**config.mk**
```make
export PLATFORM = asap7
export DESIGN_NAME = if_id_stage_reg
export DESIGN_NICKNAME = d
export VERILOG_FILES = /design/src/rtl/if_id_stage_reg.sv
export SDC_FILE = /design/constraint.sdc
export NUM_CORES = 1
export LEC_CHECK = 0
export ABC_AREA = 1
export BUFFER_PORTS_ARGS = -buffer_cell BUFx4_ASAP7_75t_R
export CORE_MARGIN = 1.2
export CORE_UTILIZATION = 35
export CORNER = BC
export CTS_CLUSTER_DIAMETER = 40
export DETAILED_ROUTE_END_ITERATION = 10
export MAX_ROUTING_LAYER = M5
export SLEW_MARGIN = 10
export SYNTH_ARGS = -nofsm -noshare
export SYNTH_HDL_FRONTEND = slang
export SYNTH_SLANG_ARGS = --single-unit
```
**constraint.sdc**
```tcl
# times in ps, capacitances in fF
create_clock -name clk_i -period 240 [get_ports clk_i]
set_input_delay 36 -clock clk_i [delete_from_list [all_inputs] [get_ports clk_i]]
set_output_delay 36 -clock clk_i [all_outputs]
set_load 1 [all_outputs]
```
**src/rtl/if_id_stage_reg.sv**
```systemverilog
// ---------------------------------------------------------------------------
// if_id_stage_reg
//
// Purpose:
//   IF/ID pipeline register between fetch and decode. It uses a valid/ready
//   handshake on both sides and supports decode stalls and a flush for
//   branch/jump redirects. Whenever the stage holds no valid beat, decode
//   sees NOP_INSTR. A saturating counter records how many valid entries were
//   killed by flushes.
//
// Configuration macro:
//   IF_ID_SKID_EN - when defined, the stage is a two-entry skid buffer
//                   (main + skid register). Its in_ready_o is registered,
//                   so there is no combinational path from out_ready_i.
//                   When undefined, the stage is a single entry. Its
//                   in_ready_o is combinational.
//
// Parameters:
//   PC_W      - width of the PC payload
//   INSTR_W   - width of the instruction payload
//   NOP_INSTR - instruction presented while the stage is empty or flushed
//   CNT_W     - width of the saturating flush counter (must be >= 2)
//
// Ports:
//   clk_i        in   clock; all state changes on the rising edge
//   rst_i        in   synchronous reset, active-low
//   flush_i      in   kill the stage contents
//   in_valid_i   in   fetch presents a beat
//   in_ready_o   out  stage can accept a beat this cycle
//   pc_i         in   fetched PC
//   instr_i      in   fetched instruction
//   out_valid_o  out  decode-side beat valid
//   out_ready_i  in   decode accepts the beat (0 = decode stall)
//   pc_o         out  held PC
//   instr_o      out  held instruction, NOP_INSTR when out_valid_o=0
//   flush_cnt_o  out  valid entries killed by flush, saturating
// ---------------------------------------------------------------------------
module if_id_stage_reg #(
  parameter int                 PC_W      = 32,
  parameter int                 INSTR_W   = 32,
  parameter logic [INSTR_W-1:0] NOP_INSTR = '0,
  parameter int                 CNT_W     = 16
) (
  input  logic               clk_i,
  input  logic               rst_i,
  input  logic               flush_i,
  input  logic               in_valid_i,
  output logic               in_ready_o,
  input  logic [PC_W-1:0]    pc_i,
  input  logic [INSTR_W-1:0] instr_i,
  output logic               out_valid_o,
  input  logic               out_ready_i,
  output logic [PC_W-1:0]    pc_o,
  output logic [INSTR_W-1:0] instr_o,
  output logic [CNT_W-1:0]   flush_cnt_o
);

  // Handshake events on both sides of the stage
  logic accept;
  logic drain;

  // Main (decode-facing) entry
  logic [PC_W-1:0]    mainPc_q,    mainPc_d;
  logic [INSTR_W-1:0] mainInstr_q, mainInstr_d;

  // Flush bookkeeping
  logic [CNT_W-1:0] flushCnt_q, flushCnt_d;
  logic [1:0]       killCount;
  logic [CNT_W:0]   cntSum;

  assign accept = in_valid_i & in_ready_o;
  assign drain  = out_valid_o & out_ready_i;

  assign pc_o        = mainPc_q;
  assign instr_o     = mainInstr_q;
  assign flush_cnt_o = flushCnt_q;

`ifdef IF_ID_SKID_EN

  typedef enum logic [1:0] {
    EMPTY = 2'd0,
    ONE   = 2'd1,
    TWO   = 2'd2
  } state_t;

  state_t state_q, state_d;

  // Skid entry, which is always older than any beat still on the input
  logic [PC_W-1:0]    skidPc_q,    skidPc_d;
  logic [INSTR_W-1:0] skidInstr_q, skidInstr_d;

  // Ready depends only on registered state. The skid entry is occupied
  // exactly in state TWO.
  assign in_ready_o  = (state_q != TWO);
  assign out_valid_o = (state_q != EMPTY);

  always_comb begin
    killCount = 2'd0;
    case (state_q)
      ONE:     killCount = 2'd1;
      TWO:     killCount = 2'd2;
      default: killCount = 2'd0;
    endcase
  end

  // Next-state and datapath for the two-entry buffer. Flush wins over any
  // handshake. When the main entry empties, it is loaded with NOP_INSTR so
  // that instr_o needs no output mux.
  always_comb begin
    state_d     = state_q;
    mainPc_d    = mainPc_q;
    mainInstr_d = mainInstr_q;
    skidPc_d    = skidPc_q;
    skidInstr_d = skidInstr_q;
    if (flush_i) begin
      state_d     = EMPTY;
      mainInstr_d = NOP_INSTR;
    end else begin
      case (state_q)
        EMPTY: begin
          if (accept) begin
            state_d     = ONE;
            mainPc_d    = pc_i;
            mainInstr_d = instr_i;
          end
        end
        ONE: begin
          if (accept && !drain) begin
            state_d     = TWO;
            skidPc_d    = pc_i;
            skidInstr_d = instr_i;
          end else if (accept && drain) begin
            mainPc_d    = pc_i;
            mainInstr_d = instr_i;
          end else if (drain) begin
            state_d     = EMPTY;
            mainInstr_d = NOP_INSTR;
          end
        end
        TWO: begin
          if (drain) begin
            state_d     = ONE;
            mainPc_d    = skidPc_q;
            mainInstr_d = skidInstr_q;
          end
        end
        default: begin
          state_d     = EMPTY;
          mainInstr_d = NOP_INSTR;
        end
      endcase
    end
  end

  // Skid register, which only exists in this configuration
  always_ff @(posedge clk_i) begin
    if (!rst_i) begin
      skidPc_q    <= '0;
      skidInstr_q <= NOP_INSTR;
    end else begin
      skidPc_q    <= skidPc_d;
      skidInstr_q <= skidInstr_d;
    end
  end

`else

  typedef enum logic {
    EMPTY = 1'b0,
    FULL  = 1'b1
  } state_t;

  state_t state_q, state_d;

  // A full stage can still take a beat when decode drains it in the same
  // cycle or when a flush is discarding it.
  assign in_ready_o  = (state_q == EMPTY) | out_ready_i | flush_i;
  assign out_valid_o = (state_q == FULL);

  assign killCount = (state_q == FULL) ? 2'd1 : 2'd0;

  // Next-state and datapath for the single entry. Accept covers both the
  // empty-fill case and the replace-on-drain case.
  always_comb begin
    state_d     = state_q;
    mainPc_d    = mainPc_q;
    mainInstr_d = mainInstr_q;
    if (flush_i) begin
      state_d     = EMPTY;
      mainInstr_d = NOP_INSTR;
    end else if (accept) begin
      state_d     = FULL;
      mainPc_d    = pc_i;
      mainInstr_d = instr_i;
    end else if (drain) begin
      state_d     = EMPTY;
      mainInstr_d = NOP_INSTR;
    end
  end

`endif

  // Saturating flush counter. It adds the number of entries held at the
  // flush edge and clamps at all-ones instead of wrapping.
  assign cntSum = {1'b0, flushCnt_q} + {{(CNT_W - 1){1'b0}}, killCount};

  always_comb begin
    flushCnt_d = flushCnt_q;
    if (flush_i) begin
      flushCnt_d = cntSum[CNT_W] ? {CNT_W{1'b1}} : cntSum[CNT_W-1:0];
    end
  end

  // State, main entry and counter registers. Reset overrides flush and
  // handshakes.
  always_ff @(posedge clk_i) begin
    if (!rst_i) begin
      state_q     <= EMPTY;
      mainPc_q    <= '0;
      mainInstr_q <= NOP_INSTR;
      flushCnt_q  <= '0;
    end else begin
      state_q     <= state_d;
      mainPc_q    <= mainPc_d;
      mainInstr_q <= mainInstr_d;
      flushCnt_q  <= flushCnt_d;
    end
  end

endmodule
```
**asap7_excerpts/config.mk**
```make
# Some lines of asap7/config.mk
# The design's config.mk overrides what is set with ?=.
export DONT_USE_CELLS          = *x1p*_ASAP7* *xp*_ASAP7*
export DONT_USE_CELLS          += SDF* ICG*
export MIN_ROUTING_LAYER       ?= M2
export MIN_CLK_ROUTING_LAYER   ?= M4
export MAX_ROUTING_LAYER       ?= M7
```
**asap7_excerpts/tech.lef**
```lef
# Some lines of asap7/lef/asap7_tech_1x_201209.lef
LAYER M1
  TYPE ROUTING ;
  DIRECTION VERTICAL ;
  PITCH 0.036 ;
  WIDTH 0.018 ;
END M1
LAYER M2
  TYPE ROUTING ;
  DIRECTION HORIZONTAL ;
  WIDTH 0.018 ;
  PITCH 0.045 0.036 ;
END M2
LAYER M3
  TYPE ROUTING ;
  DIRECTION VERTICAL ;
  PITCH 0.036 ;
  WIDTH 0.018 ;
END M3
LAYER M4
  TYPE ROUTING ;
  DIRECTION HORIZONTAL ;
  PITCH 0.048 ;
  WIDTH 0.024 ;
END M4
LAYER M5
  TYPE ROUTING ;
  DIRECTION VERTICAL ;
  PITCH 0.048 ;
  WIDTH 0.024 ;
END M5
LAYER M6
  TYPE ROUTING ;
  DIRECTION HORIZONTAL ;
  PITCH 0.064 ;
  WIDTH 0.032 ;
END M6
LAYER M7
  TYPE ROUTING ;
  DIRECTION VERTICAL ;
  PITCH 0.064 ;
  WIDTH 0.032 ;
  TYPE ROUTING ;
  DIRECTION VERTICAL ;
END M7
# Some lines of asap7/lef/asap7sc7p5t_28_R_1x_220121a.lef
SITE asap7sc7p5t
  CLASS CORE ;
  SIZE 0.054 BY 0.270 ;
END asap7sc7p5t
```
**asap7_excerpts/setRC.tcl**
```tcl
# Some lines of asap7/setRC.tcl
# kohm/um and fF/um, for estimates until the routed wires are extracted.
set_layer_rc -layer M2 -resistance 4.62311E-02 -capacitance 1.84542E-01
set_layer_rc -layer M3 -resistance 3.63251E-02 -capacitance 1.53955E-01
set_layer_rc -layer M4 -resistance 2.03083E-02 -capacitance 1.89434E-01
set_layer_rc -layer M5 -resistance 1.93005E-02 -capacitance 1.71593E-01
set_layer_rc -layer M6 -resistance 1.18619E-02 -capacitance 1.76146E-01
set_layer_rc -layer M7 -resistance 1.25311E-02 -capacitance 1.47030E-01
set_wire_rc -signal -resistance 3.23151E-02 -capacitance 1.73323E-01
set_wire_rc -clock -resistance 5.13971E-02 -capacitance 1.44549E-01
```
**asap7_excerpts/cells.lib**
```liberty
/* An excerpt, not the whole library; the values are those that the flow read. It holds, for a
   selection of cell families, the type with the most instances after synthesis of run 1. It also
   covers part of the worst setup path after layout of run 1. Delay tables are given for some arcs
   of that path. Units and nominal conditions, the same in each file, are given once. Other cells,
   attributes and tables are omitted. */
/* asap7/lib/NLDM/asap7sc7p5t_AO_RVT_FF_nldm_211120.lib.gz */
library (asap7sc7p5t_AO_RVT_FF_nldm_211120) {
  delay_model : table_lookup;
  capacitive_load_unit (1,ff);
  leakage_power_unit : "1pW";
  time_unit : "1ps";
  voltage_unit : "1V";
  input_threshold_pct_fall : 50;
  input_threshold_pct_rise : 50;
  nom_temperature : 0;
  nom_voltage : 0.77;
  output_threshold_pct_fall : 50;
  output_threshold_pct_rise : 50;
  slew_lower_threshold_pct_fall : 10;
  slew_lower_threshold_pct_rise : 10;
  slew_upper_threshold_pct_fall : 90;
  slew_upper_threshold_pct_rise : 90;
  operating_conditions (PVT_0P77V_0C) {
    process : 1;
    temperature : 0;
    voltage : 0.77;
  }
  cell (AOI21x1_ASAP7_75t_R) {
    area : 0.11664;
    leakage_power () {
      value : 80.7926;
    }
    pin (Y) {
      direction : output;
      function : "(!A1 * !B) + (!A2 * !B)";
      max_capacitance : 23.04;
    }
    pin (A1) {
      direction : input;
      capacitance : 1.23979;
    }
    pin (A2) {
      direction : input;
      capacitance : 1.08977;
    }
    pin (B) {
      direction : input;
      capacitance : 1.24162;
    }
  }
}
/* asap7/lib/NLDM/asap7sc7p5t_INVBUF_RVT_FF_nldm_220122.lib.gz */
library (asap7sc7p5t_INVBUF_RVT_FF_nldm_211120) {
  cell (INVx1_ASAP7_75t_R) {
    area : 0.04374;
    leakage_power () {
      value : 32.6162;
    }
    pin (Y) {
      direction : output;
      function : "!A";
      max_capacitance : 46.08;
    }
    pin (A) {
      direction : input;
      capacitance : 0.683716;
    }
  }
}
/* asap7/lib/NLDM/asap7sc7p5t_OA_RVT_FF_nldm_211120.lib.gz */
library (asap7sc7p5t_OA_RVT_FF_nldm_211120) {
  cell (OAI21x1_ASAP7_75t_R) {
    area : 0.11664;
    leakage_power () {
      value : 91.5746;
    }
    pin (Y) {
      direction : output;
      function : "(!A1 * !A2) + (!B)";
      max_capacitance : 46.08;
    }
    pin (A1) {
      direction : input;
      capacitance : 1.23921;
    }
    pin (A2) {
      direction : input;
      capacitance : 1.07892;
    }
    pin (B) {
      direction : input;
      capacitance : 1.37889;
    }
  }
}
/* asap7/lib/NLDM/asap7sc7p5t_SIMPLE_RVT_FF_nldm_211120.lib.gz */
library (asap7sc7p5t_SIMPLE_RVT_FF_nldm_250407) {
  lu_table_template (delay_template_7x7) {
    variable_1 : input_net_transition;
    variable_2 : total_output_net_capacitance;
  }
  cell (NOR2x1_ASAP7_75t_R) {
    area : 0.08748;
    cell_leakage_power : 45.8729;
    leakage_power () {
      value : 45.8729;
    }
    pin (Y) {
      direction : output;
      function : "(!A * !B)";
      max_capacitance : 46.08;
      timing () {
        related_pin : "A";
        timing_sense : negative_unate;
        timing_type : combinational;
        cell_fall (delay_template_7x7) {
          index_1 ("5, 10, 20, 40, 80, 160, 320");
          index_2 ("0.72, 1.44, 2.88, 5.76, 11.52, 23.04, 46.08");
          values ( \
            "6.96654, 8.75091, 12.1944, 18.948, 32.341, 59.0431, 112.399", \
            "8.47459, 10.2766, 13.7406, 20.5226, 33.9263, 60.629, 113.963", \
            "10.7685, 13.0528, 16.8839, 23.7075, 37.1277, 63.8568, 117.242", \
            "13.8616, 16.8677, 21.8466, 29.9675, 43.6113, 70.3589, 123.718", \
            "18.0619, 21.9238, 28.4973, 39.1519, 55.9191, 83.3349, 136.721", \
            "23.8376, 28.8276, 37.3514, 51.4132, 73.4674, 107.691, 162.808", \
            "31.9482, 38.4618, 49.5851, 67.7862, 96.8577, 141.957, 211.3" \
          );
        }
      }
    }
    pin (A) {
      direction : input;
      capacitance : 1.08944;
    }
    pin (B) {
      direction : input;
      capacitance : 1.10419;
    }
  }
}
/* asap7/lib/NLDM/asap7sc7p5t_SEQ_RVT_FF_nldm_220123.lib */
library (asap7sc7p5t_SEQ_RVT_FF_nldm_220123) {
  lu_table_template (delay_template_7x7) {
    variable_1 : input_net_transition;
    variable_2 : total_output_net_capacitance;
  }
  cell (DFFHQNx1_ASAP7_75t_R) {
    area : 0.2916;
    leakage_power () {
      value : 150.698;
    }
    pin (QN) {
      direction : output;
      function : "IQN";
      max_capacitance : 46.08;
      timing () {
        related_pin : "CLK";
        timing_sense : non_unate;
        timing_type : rising_edge;
        cell_rise (delay_template_7x7) {
          index_1 ("5, 10, 20, 40, 80, 160, 320");
          index_2 ("0.72, 1.44, 2.88, 5.76, 11.52, 23.04, 46.08");
          values ( \
            "33.7549, 37.0862, 42.5329, 51.6495, 67.6078, 98.0141, 158.312", \
            "35.3278, 38.6193, 44.0722, 53.2093, 69.1807, 99.5755, 159.863", \
            "37.8917, 41.225, 46.6707, 55.7888, 71.7458, 102.15, 162.447", \
            "41.5975, 44.9369, 50.3807, 59.4977, 75.4545, 105.863, 166.15", \
            "46.4214, 49.7606, 55.2055, 64.3239, 80.2705, 110.691, 170.977", \
            "52.6827, 56.0193, 61.4665, 70.5944, 86.5556, 116.977, 177.287", \
            "60.1412, 63.481, 68.9239, 78.0464, 94.0076, 124.42, 184.711" \
          );
        }
      }
    }
    pin (CLK) {
      direction : input;
      capacitance : 0.52201;
    }
    pin (D) {
      direction : input;
      capacitance : 0.62135;
    }
    ff (IQN,IQNN) {
      clocked_on : "CLK";
      next_state : "!D";
    }
  }
}
```
# Use of the excerpt's cells after synthesis of run 1
[synth_cells_by_type] cell="INVx1" n=84 total_area_um2=3.674
[synth_cells_by_type] cell="DFFHQNx1" n=81 total_area_um2=23.620
[synth_cells_by_type] cell="NOR2x1" n=61 total_area_um2=5.336
[synth_cells_by_type] cell="AOI21x1" n=41 total_area_um2=4.782
[synth_cells_by_type] cell="OAI21x1" n=36 total_area_um2=4.199
[synth_cells_by_type] cell="types not in the excerpt (19)" n=112 total_area_um2=13.384
[synth_cells_by_type] cell="total" n=415 total_area_um2=54.996

# Cell delays on the worst setup path of the routed design of run 1
# Extracted parasitics: loads include the wires, and delays are computed at the effective capacitance, not at the whole load.
[layout_launch] kind="flip-flop to flip-flop" launch_clk_at_ps=47.7
[layout_path_arcs] cell="DFFHQNx1" pins="CLK to QN" edge_in_out="rise to rise" input_wire_delay_ps=0.0 input_slew_ps=19.5 output_load_fF=5.25 arc_delay_ps=53.9
[layout_path_arcs] cell="NOR2x1" pins="A to Y" edge_in_out="rise to fall" input_wire_delay_ps=0.1 input_slew_ps=40.3 output_load_fF=2.97 arc_delay_ps=22.1
[layout_path_arcs] cell="NAND2x2" pins="B to Y" edge_in_out="fall to rise" input_wire_delay_ps=0.2 input_slew_ps=25.8 output_load_fF=1.93 arc_delay_ps=12.1
[layout_path_arcs] cell="AND2x4" pins="A to Y" edge_in_out="rise to rise" input_wire_delay_ps=0.2 input_slew_ps=13.4 output_load_fF=4.27 arc_delay_ps=16.8
[layout_path_arcs] cell="BUFx3" pins="A to Y" edge_in_out="rise to rise" input_wire_delay_ps=0.2 input_slew_ps=10.6 output_load_fF=44.82 arc_delay_ps=47.6
[layout_path_arcs] cell="AOI22x1" pins="B2 to Y" edge_in_out="rise to fall" input_wire_delay_ps=10.4 input_slew_ps=105.5 output_load_fF=1.28 arc_delay_ps=22.0
[layout_path_arcs] cell="NOR2x1" pins="B to Y" edge_in_out="fall to rise" input_wire_delay_ps=0.1 input_slew_ps=29.6 output_load_fF=0.72 arc_delay_ps=10.2
[layout_path_end] arrival_ps=243.7 required_time_ps=277.5 path_slack_ps=33.8

==> results.ini, run 1 <==
[layout]
n_antenna_cell=0
final_common_cell=BUFx4
syn_to_final_growth_pct=33.03
drive_above_1_share_pct=34.69
fillers=861
final_area_um2=73.16
final_cell_mix=BUFx4, INVx1, DFFHQNx1
layout.nets=630

[pwr]
power_frac_comb_pct=18.3
p_seq_share_pct=52.4
switchingPower_uw=286.8
power_density_mw_per_mm2=14200
p_int_uw=752.4
clkPwrFrac_pct=29.2
total_power_mw=1.039
swShare_pct=27.60
irDropWorstVdd_uv=3179
p_leak_nw=42.44

[setup_path]
ff2ff_path_depth=6
path_class=flip-flop to flip-flop
timing.rr.start=out_valid_o
r2r-end=instr_o[30]
cp_max_fo=32
critPathSlowestCell=DFFHQNx1
critPathTopFamily=simple AND/OR/NAND/NOR gates
cpPeakStageDelay_ps=54
arrival_ps=244
cp.required_ps=277
cp_cell_sequence=NOR2x1 > NAND2x2 > AND2x4 > BUFx3 > AOI22x1 > NOR2x1
crit_path_frequent_cell=NOR2x1
end_kind=flip-flop
worstSetupStartpointType=flip-flop
reg2reg_slack_ps=34
path_buf_inv=1

[logic_synthesis]
netlist_area_um2=55.00
ys_types=24
syn-instance-count=415
synth_top_area_cell=DFFHQNx1
yosysWarnings=1
syn_area_per_cell_um2=0.1325
synth_top_cells_by_area=DFFHQNx1, NOR2x1, AOI21x1
synth.top_cell.area_share_pct=42.95
ys_seq_area_share_pct=42.95
ys_ff_latch=81
synth_nets=484

[timing]
hold_viol=0
rsz0062_at_grt=false
finalClockSkew_ps=2.831
setup_viol_count_final=0
period_share_pct=85.92
drv_slew=0
slew_headroom_pct=59.16
hold_ws_ps=4.330
period_needed_ps=206.2
tightest_slew_ps=130.7
timing.fmax_mhz=4849
tns_ps=0

[global_routing]
grt_pass1_wl_um=1955
grtUsageTotal_pct=8.876
overflow=0
first_global_vias=3960
grt_start_max_net_pins=41

[route]
vias_per_cell=5.939
wire_per_inst_um=1.844
drt_iter0_drc=104
routed_wirelength_um=1208
drtPass1Iterations=2
via_count=3890
drc=0
drtAntennaViolNets=0

[floorplanning]
row_count=45
ios=151
core_um2=151.6
die_h_um=14.94
fp.dieW_um=14.94
initial_core_util_pct=36.29
die_area_um2=223.1

[clock_tree]
clock_sinks=81
numCtsBuffers=9
cts_buffer_depth=2
cts_resized=0
postCtsSetupBuffers=0
cts_tree=done
htreeDepth=3
postCtsHoldBufs=0
root_buffer=BUFx4
cts.clk_slew.worst_paths_ps=20
clk_latency_ps=48

[min_path]
hp-start=instr_i[1]
hp-class=input pin to flip-flop
hold-path-cell-count=3
hold_end=instr_o[1]

[placement]
dpl.hpwl_um=953.8
gp_congestion=0.5538
placed_area_um2=71.68
port_buffers=150

[status]
status=complete, no violations

[flow_run]
drv_cap=0

==> state kept, by name (all words and copies together) (netlist names) <==
register,cells
instr_o,32
pc_o,32
flush_cnt_o,16
out_valid_o,1
==> final cells by class <==
type	count	area [um2]	share of cell area [%]
Clock buffer	11	1.152	1.574
Multi-Input combinational cell	226	25.46	34.79
Clock inverter	4	0.3353	0.4584
Inverter	86	3.820	5.221
Sequential cell	81	23.62	32.28
Timing Repair Buffer	157	16.15	22.08
Tap cell	90	2.624	3.587
==> metrics by stage <==
step | std cells | util (%) | setup WS [ps]
detailed placement | 640 | 47.29 | 37.85
global route | 655 | 48.27 | 24.78
finish | 655 | 48.27 | 33.79
CTS | 655 | 48.27 | 37.43
floorplan | 415 | - | 53.76
global placement | 640 | 47.29 | 37.21
==> cells in the mapped netlist <==
master	n
AND3x1	5
AND2x4	1
OR2x2	1
BUFx6f	5
INVx1	84
XOR2x2	7
AND2x2	1
AOI22x1	32
INVx2	1
BUFx3	3
AND4x1	1
NOR2x1	61
AO21x1	4
OA21x2	10
NAND3x1	4
BUFx5	2
NAND2x1	14
INVx4	1
AOI21x1	41
OAI21x1	36
BUFx2	12
NOR3x1	6
DFFHQNx1	81
NAND2x2	2
==> how the worst max path moves through the flow <==
stage | endpoint | depth (start not counted) | slack, ps | startpoint
after floorplan | flush_cnt_o[8] | 6 | 54 | flush_cnt_o[6]
final | instr_o[30] | 6 | 34 | out_valid_o
after global placement | flush_cnt_o[8] | 7 | 37 | flush_i
after CTS | instr_o[14] | 6 | 37 | out_valid_o
after global routing | instr_o[21] | 6 | 25 | out_valid_o
after detailed placement | instr_o[17] | 6 | 38 | out_valid_o
==> worst min-delay path: cells and delay by family <==
family                 cells  cell delay (ps)
AO/OA/AOI/OAI              1                8
buffers and inverters      1               16
AND/OR/NAND/NOR            1                6
==> per-layer routing <==
metal	GRT usage, %	wire length [um]	vias up
M4	1.818	65	94
M2	15.91	532	2005
M7	-	0	-
M5	4.607	111	0
M3	11.49	499	188
M6	-	0	0
M1	-	-	1603
==> power by group through the flow <==
stage | registers (mW) | logic, mW | clock network, mW
after floorplan | 0.563 | 0.104 | 0
after global placement | 0.564 | 0.191 | 0
after detailed placement | 0.564 | 0.192 | 0
after CTS | 0.545 | 0.193 | 0.312
after global routing | 0.546 | 0.201 | 0.327
final | 0.545 | 0.190 | 0.304
==> logic make-up after synthesis <==
kind of cell,Yosys count,share of synthesized area (%)
buffers and inverters,108,10.76
flip-flops,81,42.95
XOR/XNOR,7,2.041
AO/OA/AOI/OAI,123,27.31
AND/OR/NAND/NOR,96,16.94
(Power assumes the default switching activity.)
==> inputs of run 2 (changes only) <==
--- a/config.mk
+++ b/config.mk
@@ -6,7 +6,8 @@
 export NUM_CORES = 1
 export LEC_CHECK = 0
 export ABC_AREA = 1
-export BUFFER_PORTS_ARGS = -buffer_cell BUFx4_ASAP7_75t_R
+export BUFFER_PORTS_ARGS = -buffer_cell BUFx2_ASAP7_75t_R
+export CAP_MARGIN = 20
 export CORE_MARGIN = 1.2
 export CORE_UTILIZATION = 35
 export CORNER = BC
==> results.ini, run 2 (synthesis gave the netlist of run 1 again) <==
[route]
drc=0  ; unchanged
via_count=4154  ; +6.8%
drtAntennaViolNets=0  ; unchanged
routed_wirelength_um=1228  ; +1.7%
vias_per_cell=5.761  ; -3.0%
wire_per_inst_um=1.703  ; -7.6%
wl_m4_um=90  ; +38%
drtPass1Iterations=3  ; +1
m2Wirelength_um=508  ; -4.5%
wl_m3_um=546  ; +9.4%
drt_iter0_drc=80  ; -23%

[placement]
gp_congestion=0.5531  ; -0.13%
dp_slack_ps=36.36  ; -1.492 ps
port_buffers=150  ; unchanged
dpl.hpwl_um=930.9  ; -2.4%

[clock_tree]
cts_buffer_depth=2  ; unchanged
numCtsBuffers=9  ; unchanged
cts.clk_slew.worst_paths_ps=19  ; about the same
root_buffer=BUFx4
clk_latency_ps=48  ; about the same
clock_sinks=81  ; unchanged
htreeDepth=3  ; unchanged
cts_resized=0  ; unchanged
cts_tree=done

[timing]
slew_headroom_pct=74.32  ; +15 points
period_share_pct=83.10  ; -2.8 points
setup_viol_count_final=0  ; unchanged
period_needed_ps=199.5  ; -6.763 ps
hold_ws_ps=6.601  ; +2.271 ps
rsz0062_at_grt=false
timing.fmax_mhz=5014  ; +3.4%
tns_ps=0  ; unchanged
setup_ws_ps=40.55  ; +6.763 ps
finalClockSkew_ps=3.117  ; +0.2868 ps
hold_viol=0  ; unchanged
drv_slew=0  ; unchanged
tightest_slew_ps=82.17  ; -48.53 ps

[pwr]
switchingPower_uw=291.4  ; +1.6%
p_seq_share_pct=45.9  ; -6.5 points
swShare_pct=24.51  ; -3.1 points
power_density_mw_per_mm2=15920  ; +12%
total_power_mw=1.189  ; +14%
power_frac_comb_pct=15.5  ; -2.8 points
p_leak_nw=41.48  ; -2.3%
clkPwrFrac_pct=38.6  ; +9.4 points
p_int_uw=897.1  ; +19%
irDropWorstVdd_uv=5304  ; +67%

[layout]
syn_to_final_growth_pct=35.76
utilization_pct=49.26  ; +0.99 points
drive_above_1_share_pct=41.52  ; +6.8 points
n_antenna_cell=0  ; unchanged
final_cell_mix=BUFx2, INVx1, DFFHQNx1
final_common_cell=BUFx2
layout.nets=695  ; +10%

[setup_path]
arrival_ps=248  ; +5 ps
cp_max_fo=10  ; -69%
end_kind=flip-flop
worstSetupStartpointType=flip-flop
cp.required_ps=289  ; +11 ps
path_class=flip-flop to flip-flop

[min_path]
hp-class=input pin to flip-flop

[global_routing]
overflow=0  ; unchanged
grtUsageTotal_pct=8.895  ; +0.020 points
grt_pass1_wl_um=1969  ; +0.72%
first_global_vias=4158  ; +5.0%
grt_start_max_net_pins=33  ; -20%

[floorplanning]
die_h_um=14.94  ; unchanged
fp.dieW_um=14.94  ; unchanged
ios=151  ; unchanged
initial_core_util_pct=36.29  ; unchanged
die_area_um2=223.1  ; unchanged
core_um2=151.6  ; unchanged
row_count=45  ; unchanged

[status]
status=complete, no violations

[flow_run]
drv_cap=0  ; unchanged

-- run 2: changes by cell type in the layout (fill, tap and decap cells not counted), sizes merged --
cell / change
BUF: +69
INV: -3
-- run 2: stage by stage --
step / instance area [um2] / cells
floorplan: 55.00 / 415
global placement: 67.36 / 640
detailed placement: 67.36 / 640
CTS: 74.52 / 719
global route: 74.66 / 721
finish: 74.66 / 721
-- run 2: layout make-up --
type                       instances  area [um2]
sequential                        81       23.62
inverter                          86       3.820
fill                             775       76.89
tap                               90       2.624
multi-input combinational        226       25.46
timing repair buffer             222       16.58
clock buffer                      15       2.493
clock inverter                     1     0.07290
-- run 2: critical path: stages, from the launching register on --
cell,delay (ps)
DFFHQNx1,51
NOR2x1,21
NAND2x1,25
NOR2x1,16
NAND3x1,19
NOR2x1,37
OA21x2,28
-- run 2: path summary, 6_finish.rpt --
kind                          to            from  depth (start not counted)  slack, ps
setup reg to reg  flush_cnt_o[8]  flush_cnt_o[6]                          6         41
hold reg to reg          pc_o[2]         pc_o[2]                          1         36
setup / recovery  flush_cnt_o[8]  flush_cnt_o[6]                          6         41
hold / removal    flush_cnt_o[7]         flush_i                          3          7
-- run 2: layer usage --
metal / part of all wire (%) / global-route usage [%]
M7: 0 / -
M6: 0 / -
M5: 6.8 / 3.842
M4: 7.3 / 2.010
M3: 44 / 12.55
M2: 41 / 15.24
-- run 2: what timing repair did --
item,in CTS,in global routing
endpoints found under the hold margin,63,2
setup buffers,0,0
hold buffers,63,2
-- run 2: power by group through the flow --
| stage | Combinational (mW) | Clock [mW] | Sequential (mW) |
|---|---|---|---|
| after floorplan | 0.104 | 0 | 0.563 |
| after global placement | 0.161 | 0 | 0.564 |
| after detailed placement | 0.162 | 0 | 0.564 |
| after CTS | 0.185 | 0.467 | 0.545 |
| after global routing | 0.194 | 0.481 | 0.546 |
| final | 0.184 | 0.459 | 0.545 |
==> inputs of run 3 (changes only) <==
--- a/config.mk
+++ b/config.mk
@@ -5,7 +5,7 @@
 export SDC_FILE = /design/constraint.sdc
 export NUM_CORES = 1
 export LEC_CHECK = 0
-export ABC_AREA = 1
+export ABC_AREA = 0
 export BUFFER_PORTS_ARGS = -buffer_cell BUFx2_ASAP7_75t_R
 export CAP_MARGIN = 20
 export CORE_MARGIN = 1.2
==> constraint.sdc (replaced) <==
# times in ps, capacitances in fF
create_clock -name clk_i -period 180 [get_ports clk_i]
set_input_delay 27 -clock clk_i [delete_from_list [all_inputs] [get_ports clk_i]]
set_output_delay 27 -clock clk_i [all_outputs]
set_load 1 [all_outputs]
==> results.ini, run 3 <==
[timing]
timing.fmax_mhz=5345  ; +6.6%
finalClockSkew_ps=2.534  ; -0.5833 ps
setup_ws_ps=-7.099  ; -47.65 ps
slew_headroom_pct=70.70  ; -3.6 points
period_needed_ps=187.1  ; -12.35 ps
period_share_pct=103.9  ; +21 points
tightest_slew_ps=93.76  ; +11.59 ps
tns_ps=-24.52  ; -24.52 ps
drv_slew=0  ; unchanged
hold_viol=0  ; unchanged
rsz0062_at_grt=true
setup_viol_count_final=12  ; +12

[logic_synthesis]
synth.top_cell.area_share_pct=47.73  ; +4.8 points
netlist_area_um2=49.49  ; -10%
synthFlopType=DFFHQNx1
synthArstFlopShare_pct=0  ; unchanged
synth_most_common_cell=INVx1
syn_area_per_cell_um2=0.1292  ; -2.5%
ys_types=23  ; -4.2%
ys_seq_area_share_pct=47.73  ; +4.8 points
synthTopCellsByCount=INVx1, DFFHQNx1, AND2x2, AO21x1
synth_nets=452  ; -6.6%
ys_ff_latch=81  ; unchanged
yosysWarnings=1  ; unchanged
syn-instance-count=383  ; -7.7%
synth_top_area_cell=DFFHQNx1
synth_top_cells_by_area=DFFHQNx1, AO32x1, OA211x2

[clock_tree]
htreeDepth=3  ; unchanged
cts.clk_slew.worst_paths_ps=20  ; about the same
clock_sinks=81  ; unchanged
clk_latency_ps=48  ; about the same
numCtsBuffers=9  ; unchanged
cts_tree=done
cts_buffer_depth=2  ; unchanged
root_buffer=BUFx4

[setup_path]
cp.depth=6  ; unchanged
startpoint=flush_cnt_o[3]
r2r-end=flush_cnt_o[15]
arrival_ps=225  ; -24 ps
path_class=flip-flop to flip-flop
end_kind=flip-flop
critPathTopFamily=simple AND/OR/NAND/NOR gates
reg2reg_slack_ps=-7  ; -48 ps
worstSetupStartpointType=flip-flop
crit_end=flush_cnt_o[15]
cpPeakStageDelay_ps=40  ; -11 ps
path_buf_inv=1  ; +1
timing.rr.start=flush_cnt_o[3]
ff2ff_path_depth=6  ; unchanged
cp_cell_sequence=OR2x2 > OR5x1 > BUFx3 > OR3x1 > OR4x1 > AOI21x1
critPathSlowestCell=DFFHQNx1
cp.required_ps=218  ; -71 ps
cp_max_fo=4  ; -6

[route]
m2Wirelength_um=495  ; -2.6%
vias_per_cell=6.264  ; +8.7%
drt_iter0_drc=80  ; unchanged
wl_m4_um=95  ; +5.6%
wire_per_inst_um=1.874  ; +10%
drtPass1Iterations=4  ; +1
via_count=4216  ; +1.5%
wl_m3_um=567  ; +3.8%
drtAntennaViolNets=0  ; unchanged
drc=0  ; unchanged
routed_wirelength_um=1261  ; +2.7%

[flow_run]
drv_cap=0  ; unchanged

[pwr]
p_leak_nw=45.50  ; +9.7%
irDropWorstVdd_uv=6615  ; +25%
power_density_mw_per_mm2=22380  ; +41%

[status]
violations=negative setup slack
status=finished, violations left

[floorplanning]
die_h_um=14.29  ; -4.3%
row_count=43  ; -4.4%
initial_core_util_pct=36.04  ; -0.25 points
core_um2=137.3  ; -9.4%
die_area_um2=204.2  ; -8.5%
ios=151  ; unchanged
fp.dieW_um=14.29  ; -4.3%

[layout]
utilization_pct=50.65  ; +1.4 points
final_common_cell=BUFx2
syn_to_final_growth_pct=40.54
fillers=724  ; -6.6%
final_cell_mix=BUFx2, INVx1, DFFHQNx1
n_antenna_cell=0  ; unchanged
layout.nets=651  ; -6.3%
drive_above_1_share_pct=55.71  ; +14 points

[global_routing]
grt_start_max_net_pins=48  ; +45%
first_global_vias=4004  ; -3.7%
grtUsageTotal_pct=9.651  ; +0.76 points
overflow=0  ; unchanged
grt_pass1_wl_um=1975  ; +0.30%

[min_path]
hp-start=instr_i[16]
hp-class=input pin to flip-flop

[placement]
gp_congestion=0.6109  ; +10%
port_buffers=150  ; unchanged
dpl.hpwl_um=894.2  ; -3.9%
dp_slack_ps=-6.519  ; -42.88 ps

[run 3: cell count changes in the layout (fill, tap and decap cells not counted), sizes merged, moves of 7 or more]
cell	change
AO32	+32
NAND2	-15
OAI21	-34
OA211	+32
XNOR2	+11
AO21	+30
AOI21	-39
OR4	+9
AOI22	-32
AND2	+34
XOR2	-7
NOR2	-59
[run 3: where the power goes]
group          internal (mW)  switching (mW)
combinational          0.131          0.0948
clock                  0.370           0.244
sequential             0.708         0.00781
[run 3: how the worst min path moves through the flow]
stage                            endpoint  slack (ps)  depth (start not counted)
final                         instr_o[16]           4                          3
after global routing          instr_o[18]         0.1                          3
after CTS                     instr_o[28]           2                          3
after detailed placement  flush_cnt_o[15]          40                          1
after global placement    flush_cnt_o[15]          39                          1
after floorplan               out_valid_o          37                          2
[run 3: per-stage QoR]
step / area, um2 / power (mW) / instances / hold WS [ps]
2_1_floorplan: 49.62 / 0.8710 / 383 / 36.70
3_3_place_gp: 63.31 / 0.9471 / 616 / 38.89
3_5_place_dp: 63.31 / 0.9481 / 616 / 39.64
4_1_cts: 68.70 / 1.566 / 667 / 1.898
5_1_grt: 69.55 / 1.598 / 673 / 0.1219
6_report: 69.55 / 1.556 / 673 / 3.685
[run 3: area by class of cell]
| type | instances | area [um2] | area share [%] |
|---|---|---|---|
| inverters | 84 | 3.703 | 5.325 |
| multi-input cells | 190 | 20.27 | 29.14 |
| repair buffers | 216 | 16.88 | 24.28 |
| flip-flops and latches | 81 | 23.62 | 33.96 |
| clock buffers | 15 | 2.493 | 3.585 |
| clock inverters | 1 | 0.07290 | 0.1048 |
| well taps | 86 | 2.508 | 3.606 |
[run 3: worst min-delay path: cells and delay by family]
| kind | cells | cell delay, ps |
|---|---|---|
| AO/OA/AOI/OAI | 1 | 15 |
| AND/OR/NAND/NOR | 1 | 13 |
| buffers and inverters | 1 | 10 |
[run 3: per-layer routing]
| metal | up-vias | share of wire [%] | track usage (%) |
|---|---|---|---|
| M6 | 0 | 0 | - |
| M2 | 2157 | 39 | 15.89 |
| M4 | 113 | 7.5 | 2.322 |
| M7 | - | 0 | - |
| M1 | 1677 | - | - |
| M3 | 269 | 45 | 13.45 |
| M5 | 0 | 8.1 | 4.946 |
[run 3: repair_timing]
| item | in CTS | in global routing |
|---|---|---|
| setup buffers | 2 | 4 |
| setup endpoints to repair | 11 | 13 |
| hold buffers | 33 | 1 |
| cloned | 0 | 1 |
| hold endpoints to repair | 33 | 1 |
| pin swaps | 2 | 11 |
| gates resized for setup | 6 | 5 |
[run 3: cells by family (layout without fill, tap and decap cells)]
group	Yosys count	after routing	share of synthesized area, %
AND/OR/NAND/NOR	62	62	11.55
buffers and inverters	112	316	11.73
flip-flops	81	81	47.73
AO/OA/AOI/OAI	117	117	25.28
XOR/XNOR	11	11	3.712
